<file path="src/rtl/slice_config_loader.sv">
// rtl/slice_config_loader.sv - streams config words into a shadow vector and commits them to a memory slice
//
// Ports:
//   cclk, rst                 clock (rising edge) and asynchronous active-high reset
//   start, abort              begin a load / cancel a load in progress
//   word_in, word_valid       config word stream; word_ready is high only while loading
//   luts_config_out           LUT truth tables for the slice
//   inter_lut_mux_config_out  inter-LUT mux select bits
//   config_use_cc_out         carry-chain enable
//   cen                       one-cycle capture enable, config outputs already valid
//   busy, done                load/commit in progress; last load completed
module slice_config_loader #(
    parameter  int S_XX_BASE  = 4,
    parameter  int NUM_LUTS   = 4,
    parameter  int WORD_W     = 8,
    localparam int CFG_SIZE   = 2**S_XX_BASE + 1,
    localparam int MUX_LVLS   = $clog2(NUM_LUTS),
    localparam int LUT_BITS   = 2 * CFG_SIZE * NUM_LUTS,
    localparam int TOTAL_BITS = LUT_BITS + MUX_LVLS + 1,
    localparam int NUM_WORDS  = (TOTAL_BITS + WORD_W - 1) / WORD_W
) (
    input  logic                cclk,
    input  logic                rst,
    input  logic                start,
    input  logic                abort,
    input  logic [WORD_W-1:0]   word_in,
    input  logic                word_valid,
    output logic                word_ready,
    output logic [LUT_BITS-1:0] luts_config_out,
    output logic [MUX_LVLS-1:0] inter_lut_mux_config_out,
    output logic                config_use_cc_out,
    output logic                cen,
    output logic                busy,
    output logic                done
);

    localparam int               CNT_W    = $clog2(NUM_WORDS + 1);
    localparam logic [CNT_W-1:0] LAST_IDX = CNT_W'(NUM_WORDS - 1);

    typedef enum logic [1:0] {IDLE, LOAD, COMMIT, DONE} state_t;

    state_t                  state, state_next;
    logic [CNT_W-1:0]        cnt, cnt_next;
    logic [TOTAL_BITS-1:0]   shadow, shadow_next;
    logic [TOTAL_BITS-1:0]   word_bits, word_mask;
    logic                    commit_now;

    // Each shadow bit knows at elaboration time which word and which word bit
    // feed it; bits of the final word beyond TOTAL_BITS-1 simply have no lane.
    for (genvar j = 0; j < TOTAL_BITS; j++) begin : g_lane
        assign word_bits[j] = word_in[j % WORD_W];
        assign word_mask[j] = (cnt == CNT_W'(j / WORD_W));
    end

    assign word_ready = (state == LOAD);

    always_comb begin
        state_next  = state;
        cnt_next    = cnt;
        shadow_next = shadow;
        case (state)
            IDLE, DONE: begin
                if (start) begin
                    state_next  = LOAD;
                    cnt_next    = '0;
                    shadow_next = '0;
                end
            end
            LOAD: begin
                // abort takes priority so a word offered alongside it is dropped
                if (abort) begin
                    state_next = IDLE;
                end else if (word_valid) begin
                    shadow_next = (shadow & ~word_mask) | (word_bits & word_mask);
                    cnt_next    = cnt + 1'b1;
                    if (cnt == LAST_IDX) begin
                        state_next = COMMIT;
                    end
                end
            end
            COMMIT:  state_next = DONE;
            default: state_next = IDLE;
        endcase
        commit_now = (state == LOAD) && (state_next == COMMIT);
    end

    always_ff @(posedge cclk or posedge rst) begin
        if (rst) begin
            state                    <= IDLE;
            cnt                      <= '0;
            shadow                   <= '0;
            luts_config_out          <= '0;
            inter_lut_mux_config_out <= '0;
            config_use_cc_out        <= 1'b0;
            cen                      <= 1'b0;
            busy                     <= 1'b0;
            done                     <= 1'b0;
        end else begin
            state  <= state_next;
            cnt    <= cnt_next;
            shadow <= shadow_next;
            // Outputs are loaded from shadow_next so the final word lands on
            // the same edge, letting cen see fully updated config.
            if (commit_now) begin
                luts_config_out          <= shadow_next[LUT_BITS-1:0];
                inter_lut_mux_config_out <= shadow_next[LUT_BITS+MUX_LVLS-1:LUT_BITS];
                config_use_cc_out        <= shadow_next[TOTAL_BITS-1];
            end
            cen  <= (state_next == COMMIT);
            busy <= (state_next == LOAD) || (state_next == COMMIT);
            done <= (state_next == DONE);
        end
    end

endmodule

</file>
<file path="config.mk">
export PLATFORM = ihp-sg13g2
export DESIGN_NAME = slice_config_loader
export DESIGN_NICKNAME = d
export VERILOG_FILES = /design/src/rtl/slice_config_loader.sv
export SDC_FILE = /design/constraint.sdc
export NUM_CORES = 1
export LEC_CHECK = 0
export BUFFER_PORTS_ARGS = -buffer_cell sg13g2_buf_2
export CAP_MARGIN = 20
export CORE_MARGIN = 20
export CORE_UTILIZATION = 50
export CTS_BUF_LIST = sg13g2_buf_4 sg13g2_buf_8
export CTS_CLUSTER_DIAMETER = 200
export DETAILED_ROUTE_END_ITERATION = 6
export HOLD_SLACK_MARGIN = 0.02
export PLACE_DENSITY_LB_ADDON = 0.12
export SLEW_MARGIN = 0
export SYNTH_ARGS = -nofsm -noshare
export SYNTH_HDL_FRONTEND = slang
export SYNTH_SLANG_ARGS = --single-unit
</file>
<file path="constraint.sdc">
create_clock -name cclk -period 5.9 [get_ports cclk]
set_input_delay 1.18 -clock cclk [delete_from_list [all_inputs] [get_ports cclk]]
set_output_delay 1.18 -clock cclk [all_outputs]
set_load 0.02 [all_outputs]
</file>
==> results of run 1 <==
## placed cells by master (no fill, tap or decap), types with 27 or more instances in the layout
| cell type | instances |
|---|---|
| mux2_1 | 104 |
| dfrbpq_1 | 285 |
| nand2_1 | 35 |
| inv_1 | 150 |
| buf_2 | 155 |
| buf_1 | 138 |
| nand3_1 | 111 |
| nand4_1 | 27 |
| buf_8 | 50 |
| o21ai_1 | 151 |
## power by group through the flow
stage | logic (uW) | clock network, uW | registers (uW)
floorplan | 154 | 0 | 2680
global placement | 201 | 0 | 2660
detailed placement | 202 | 0 | 2660
CTS | 203 | 1110 | 2640
global route | 223 | 1180 | 2640
finish | 201 | 1100 | 2640
## flip-flops by register name, indices dropped and copies added, names as in the netlist
name                      flops
shadow                      136
luts_config_out             136
busy                          1
config_use_cc_out             1
inter_lut_mux_config_out      2
cen                           1
done                          1
state                         2
cnt                           5
## cell families after synthesis
kind of cell,Yosys count,share of synthesized area
simple gates,237,0.102
compound gates,201,0.0897
buf+inv,238,0.0986
flops,285,0.625
mux,104,0.0844
## worst register-to-register path, stage delays in order (launching register included)
cell	delay (ps)
dfrbpq_1	220
nand2b_1	260
nor2_2	230
nand2_2	140
buf_1	260
buf_1	220
buf_1	200
buf_1	210
buf_1	210
mux2_1	180
## area by class of cell
type / count / area [um^2]
clock buffers: 50 / 1180
fillers: 2337 / 19300
inverters: 153 / 849
multi-input cells: 542 / 6180
flip-flops and latches: 285 / 14000
repair buffers: 293 / 2410
## through the flow
stage	std cells	setup slack, ps	area [um^2]	utilization	total power [uW]
final	1323	2890	24600	0.560	3940
after detailed placement	1273	2550	23400	0.533	2870
after CTS	1323	2870	24600	0.560	3950
after global placement	1273	2630	23400	0.533	2860
after floorplan	1065	2080	22300	-	2830
after global routing	1323	2680	24600	0.560	4040
## layer usage
metal,part of all wire,up-vias,GRT usage
Metal5,0,-,0
Metal4,0.012,0,0.000347
Metal3,0.46,98,0.144
Metal2,0.53,3898,0.203
Metal1,-,4352,-
## how the worst min path moves through the flow
stage / end / slack (ps)
4_1_cts: luts_config_out[109]$_DFFE_PP0P_ / 290
3_5_place_dp: luts_config_out[109]$_DFFE_PP0P_ / 290
3_3_place_gp: luts_config_out[109]$_DFFE_PP0P_ / 280
6_report: luts_config_out[109]$_DFFE_PP0P_ / 290
5_1_grt: shadow[127]$_DFF_PP0_ / 310
2_1_floorplan: luts_config_out[104]$_DFFE_PP0P_ / 270
==> results.json, run 1 <==
{
  "status": "complete, no violations",
  "cts_setup_buffers": 0,
  "syn_area_per_cell_um2": 21.0,
  "syn_area_um2": 22300,
  "r2r_cells": 9,
  "r2r_end": "luts_config_out[60]$_DFFE_PP0P_",
  "viasPerCell": 6.31,
  "drc": 0,
  "track_usage": 0.0854,
  "seqPwrFrac": 0.670,
  "core-area_um2": 43900,
  "metal3WireLength_um": 19000,
  "clockBufferDepth": 3,
  "fmax_mhz": 332,
  "crit_fanout": 8,
  "hold_class": "reg -> reg",
  "rsz0062_at_grt": "false",
  "post_cts_resized": 0,
  "r2r_slack_ps": 3640,
  "fin_skew_ps": 8.59,
  "post_drt_wl_per_cell_um": 31.0,
  "finalWirelength_um": 41000,
  "die_w_um": 251,
  "worst_path_largest_cell_delay_ps": 310,
  "synthToLayoutAreaGrowth_pct": 9.99,
  "synth_top_area_cell": "dfrbpq_1",
  "power_density_nw_per_um2": 160,
  "tightest_slew_ps": 421,
  "diodes": 0,
  "drv_fanout": 0,
  "period_minus_slack_ps": 3010,
  "finalSetupViolations": 0,
  "grt_max_degree": 9,
  "report.final.slew_viol_count": 0,
  "drtIter0Drc": 384,
  "ant_nets": 0,
  "power.share.switching": 0.163,
  "dp_hpwl_um": 30900,
  "dieArea_um2": 63200,
  "clock_latency_ps": 290,
  "p_int_uw": 3290,
  "drive_gt1_frac": 0.181,
  "synth.area.top_cells": "dfrbpq_1 62%, mux2_1 8.4%, o21ai_1 6.1%",
  "fin_tns_setup_ps": 0,
  "slew_headroom": 0.832,
  "metal4RoutedLength_um": 498,
  "syn_nets": 1078,
  "clkPwrFrac": 0.279,
  "synth_most_common_cell": "dfrbpq_1",
  "yosys.area.top_type_share": 0.625,
  "antenna_found_initial": 0,
  "rows": 55,
  "post-route-period-util": 0.511,
  "arrival_ps": 3180,
  "ys_ff_latch": 285,
  "start_util": 0.509,
  "synth.distinct_cells": 31,
  "tap_cells": 0,
  "netlist_instances": 1065,
  "netSwitchingPower_uw": 641,
  "clk_pin_slew_ps": 30,
  "cts_buffers": 45,
  "cap_violations": 0,
  "slowest_stage": "nor4_2",
  "nNetsFinal": 1333,
  "yosys_warnings": 1,
  "yosysSeqAreaShare": 0.625,
  "root_buffer": "buf_8",
  "cpMostUsedCell": "buf_1",
  "hold_slack_ps": 294,
  "cp-endpoint": "luts_config_out[60]$_DFFE_PP0P_",
  "worst-path-buf-inv": 6,
  "critPathTopFamily": "buffers and inverters",
  "yosys_most_used_dff": "dfrbpq_1",
  "drt_pass1_iterations": 4,
  "start_kind": "input port",
  "critPathLaunch": "abort",
  "numClockSinks": 285,
  "die_y_um": 251,
  "worstReg2RegStart": "state[0]$_DFF_PP0_",
  "vias": 8348,
  "htreeDepth": 3,
  "p_comb_frac": 0.051,
  "grt_pass1_wl_um": 62800,
  "p_leak_uw": 1.34,
  "endpoint_kind": "flip-flop",
  "holdBufCountCts": 0,
  "first_global_vias": 8993,
  "ios": 156,
  "gp_congestion": 0.502,
  "yosys-top-cells-count": "285 x dfrbpq_1, 151 x inv_1, 151 x o21ai_1",
  "holdCritStartpoint": "shadow[109]$_DFF_PP0_",
  "path_depth": 10,
  "grt_remaining_overflow": 0,
  "portBuffers": 155,
  "path_cells": "buf_2 > nand2b_1 > nor4_2 > nand2_2 > buf_1 > buf_1 > buf_1 > buf_1 > buf_1 > mux2_1",
  "peakVddDrop_v": 0.00178,
  "criticalPathCategory": "in -> reg",
  "cp.required_ps": 6060,
  "wl_metal2_um": 21600,
  "cts_tree": "built",
  "hold_viol": 0,
  "min_delay_path_depth": 2
}
Power figures use the tool's default switching activity.
==> run 2, diff against run 1 <==
Clock period 5.9 ns to 2.55 ns, I/O delays scaled along.
==> results.json, run 2 (synthesis results as in run 1) <==
{
  "status": "complete, no violations",
  "tap_cells": 0,
  "p_comb_frac": 0.053,
  "slew_headroom": 0.810,
  "power_density_nw_per_um2": 369,
  "drc": 0,
  "fin_skew_ps": 8.80,
  "crit_fanout": 8,
  "report.final.slew_viol_count": 0,
  "dieArea_um2": 63200,
  "viasPerCell": 6.23,
  "antenna_found_initial": 0,
  "dpl_worst_slack_ps": 483,
  "power.share.switching": 0.164,
  "clk_pin_slew_ps": 30,
  "dp_hpwl_um": 31100,
  "hold_class": "reg -> reg",
  "holdBufCountCts": 0,
  "cts_setup_buffers": 0,
  "clkPwrFrac": 0.278,
  "core-area_um2": 43900,
  "post-route-period-util": 0.729,
  "grt_remaining_overflow": 0,
  "finalSetupViolations": 0,
  "hold_viol": 0,
  "drtIter0Drc": 348,
  "grt_max_degree": 9,
  "tightest_slew_ps": 477,
  "cap_violations": 0,
  "die_y_um": 251,
  "reg_top3": "luts_config_out: 136 flops, shadow: 136 flops, cnt: 5 flops",
  "arrival_ps": 2020,
  "gp_congestion": 0.513,
  "finalPower_uw": 9120,
  "diodes": 0,
  "criticalPathCategory": "reg -> reg",
  "p_leak_uw": 1.33,
  "netSwitchingPower_uw": 1490,
  "drv_fanout": 0,
  "drt_pass1_iterations": 4,
  "ant_nets": 0,
  "rows": 55,
  "post-route-cell-area_um2": 24700,
  "fin_tns_setup_ps": 0,
  "finalWirelength_um": 41700,
  "drive_gt1_frac": 0.184,
  "final_cell_mix": "285 x dfrbpq_1, 159 x buf_2, 151 x o21ai_1",
  "endpoint_kind": "flip-flop",
  "post_drt_wl_per_cell_um": 31.3,
  "portBuffers": 155,
  "vias": 8305,
  "die_w_um": 251,
  "nNetsFinal": 1343,
  "numClockSinks": 285,
  "synthToLayoutAreaGrowth_pct": 10.4,
  "hold_slack_ps": 293,
  "clockBufferDepth": 3,
  "p_int_uw": 7620,
  "start_util": 0.509,
  "rsz0062_at_grt": "false",
  "seqPwrFrac": 0.669,
  "root_buffer": "buf_8",
  "period_minus_slack_ps": 1860,
  "cp.required_ps": 2710,
  "start_kind": "flip-flop",
  "peakVddDrop_v": 0.00484,
  "worst_slack_ps": 691,
  "cts_tree": "built",
  "ios": 156,
  "grt_pass1_wl_um": 63800,
  "clock_latency_ps": 280,
  "htreeDepth": 3,
  "place_area_um2": 23500,
  "post_cts_resized": 0,
  "track_usage": 0.0868,
  "fmax_mhz": 538,
  "final_common_cell": "dfrbpq_1",
  "cts_buffers": 45,
  "first_global_vias": 8923
}
[run 2: layout make-up]
class                      count  area [um^2]
fill                        2345        19200
timing repair buffer         303         2500
inverter                     153          853
sequential                   285        14000
multi-input combinational    542         6180
clock buffer                  50         1180
[run 2: final timing paths]
| kind | startpoint | to | slack, ps | cells after the start |
|---|---|---|---|---|
| setup reg to reg | state[0]$_DFF_PP0_ | luts_config_out[2]$_DFFE_PP0P_ | 690 | 7 |
| max in group asynchronous | rst | shadow[4]$_DFF_PP0_ | 1320 | 5 |
| setup / recovery | state[0]$_DFF_PP0_ | luts_config_out[2]$_DFFE_PP0P_ | 690 | 7 |
| hold / removal | shadow[105]$_DFF_PP0_ | luts_config_out[105]$_DFFE_PP0P_ | 290 | 2 |
| hold reg to reg | shadow[105]$_DFF_PP0_ | luts_config_out[105]$_DFFE_PP0P_ | 290 | 2 |
| min in group asynchronous | rst | luts_config_out[56]$_DFFE_PP0P_ | 460 | 2 |
[run 2: routing by layer]
| layer | vias to the layer above | track usage | wire (um) |
|---|---|---|---|
| Metal5 | - | 0 | 0 |
| Metal4 | 0 | 0.00153 | 1030 |
| Metal3 | 158 | 0.146 | 19700 |
| Metal2 | 3784 | 0.205 | 21000 |
| Metal1 | 4363 | - | - |
[run 2: power groups by stage]
stage	sequential (uW)	combinational (uW)	clock, uW
global route	6100	532	2720
finish	6100	481	2540
global placement	6160	479	0
floorplan	6170	357	0
detailed placement	6160	480	0
CTS	6100	482	2560
[run 2: per-stage QoR]
step                 util  cells
floorplan               -   1065
global placement    0.535   1283
detailed placement  0.535   1283
CTS                 0.562   1333
global route        0.562   1333
finish              0.562   1333
[run 2: critical path, cell delays in order, from the launching register on]
cell	delay, ps
dfrbpq_1	220
nand2b_1	250
nor2_2	240
nand2_2	300
buf_1	200
buf_1	160
buf_1	200
mux2_1	170
==> run 3, diff against run 2 <==
Clock period 2.55 ns to 1.8 ns, I/O delays scaled along.
==> results.json, run 3 (synthesis results as in run 1) <==
{
  "ios": 156,
  "die_y_um": 251,
  "final_cell_mix": "285 x dfrbpq_1, 166 x buf_2, 152 x buf_1",
  "cp.required_ps": 1440,
  "criticalPathCategory": "reg -> out",
  "dieArea_um2": 63200,
  "endpoint_kind": "output pin",
  "drt_pass1_iterations": 4,
  "portBuffers": 155,
  "vias": 8424,
  "slowest_stage": "dfrbpq_1",
  "dp_hpwl_um": 31700,
  "drc": 0,
  "start_kind": "flip-flop",
  "slew_headroom": 0.832,
  "status": "complete, no violations",
  "hold_viol": 0,
  "cap_violations": 0,
  "drtIter0Drc": 297,
  "fin_skew_ps": 11.3,
  "start_util": 0.509,
  "wl_metal2_um": 21100,
  "clk_pin_slew_ps": 30,
  "numClockSinks": 285,
  "hold_class": "in -> reg",
  "ant_nets": 0,
  "metal4RoutedLength_um": 1050,
  "cts_tree": "built",
  "synthToLayoutAreaGrowth_pct": 11.5,
  "rows": 55,
  "track_usage": 0.0884,
  "power_density_nw_per_um2": 520,
  "path_cells": "nand2b_1 > buf_1 > inv_2 > buf_1 > buf_2",
  "die_w_um": 251,
  "p_leak_uw": 1.32,
  "metal3WireLength_um": 20200,
  "nNetsFinal": 1365,
  "cts_setup_buffers": 0,
  "tightest_slew_ps": 421,
  "post-route-period-util": 0.916,
  "hold_slack_ps": 236,
  "root_buffer": "buf_8",
  "finalSetupViolations": 0,
  "tap_cells": 0,
  "drive_gt1_frac": 0.190,
  "fin_tns_setup_ps": 0,
  "clock_latency_ps": 290,
  "arrival_ps": 1290,
  "worst_path_largest_cell_delay_ps": 220,
  "grt_max_degree": 9,
  "cpMostUsedCell": "buf_1",
  "grt_remaining_overflow": 0,
  "report.final.slew_viol_count": 0,
  "diodes": 0,
  "finalWirelength_um": 42400,
  "antenna_found_initial": 0,
  "rsz0062_at_grt": "false",
  "htreeDepth": 3,
  "crit_fanout": 8,
  "viasPerCell": 6.22,
  "post_drt_wl_per_cell_um": 31.3,
  "first_global_vias": 9036,
  "post_cts_resized": 0,
  "period_minus_slack_ps": 1650,
  "gp_congestion": 0.505,
  "core-area_um2": 43900,
  "peakVddDrop_v": 0.0116,
  "worst-path-buf-inv": 4,
  "final_common_cell": "dfrbpq_1",
  "reg_top3": "luts_config_out: 136 flops, shadow: 136 flops, cnt: 5 flops",
  "post-route-util": 0.568,
  "critPathTopFamily": "buffers and inverters",
  "fmax_mhz": 607,
  "cts_buffers": 45,
  "holdBufCountCts": 0,
  "clockBufferDepth": 3,
  "drv_fanout": 0,
  "grt_pass1_wl_um": 64500
}
run 3: cell count changes in the layout (fill, tap and decap cells not counted):
cell | before | now
buf_8 | 51 | 53
inv_4 | 1 | 0
buf_1 | 143 | 152
buf_2 | 159 | 166
buf_4 | 0 | 4
inv_8 | 1 | 2
run 3: metrics by stage:
step	setup WS, ps	cells	total power (uW)	cell area, um^2
3_3_place_gp	203	1305	9430	23700
4_1_cts	122	1355	13000	24900
3_5_place_dp	195	1305	9440	23700
2_1_floorplan	539	1065	9230	22400
6_report	151	1355	13000	24900
5_1_grt	5.37	1355	13300	24900
run 3: where the power goes:
group          switching [uW]  internal [uW]
clock                    1560           2040
sequential               33.4           8620
combinational             536            159
run 3: cell type report:
class / count / area [um^2]
timing repair buffer: 325 / 2740
multi-input combinational: 542 / 6180
fill: 2319 / 19000
sequential: 285 / 14000
inverter: 153 / 860
clock buffer: 50 / 1180
run 3: worst paths after layout:
kind	start	endpoint	slack, ps	cells after the start
hold reg to reg	shadow[110]$_DFF_PP0_	luts_config_out[110]$_DFFE_PP0P_	290	2
max in group asynchronous	rst	luts_config_out[129]$_DFFE_PP0P_	910	5
setup reg to reg	state[0]$_DFF_PP0_	luts_config_out[41]$_DFFE_PP0P_	310	7
min in group asynchronous	rst	shadow[118]$_DFF_PP0_	400	3
hold / removal	abort	busy$_DFF_PP0_	240	2
setup / recovery	state[0]$_DFF_PP0_	word_ready	150	5
run 3: per-layer routing:
metal   vias to the layer above  global-route usage  part of all wire
Metal5                        -                   0          0.000024
Metal4                        2            0.000139             0.025
Metal3                      124               0.154              0.48
Metal2                     3895               0.204              0.50
Metal1                     4403                   -                 -
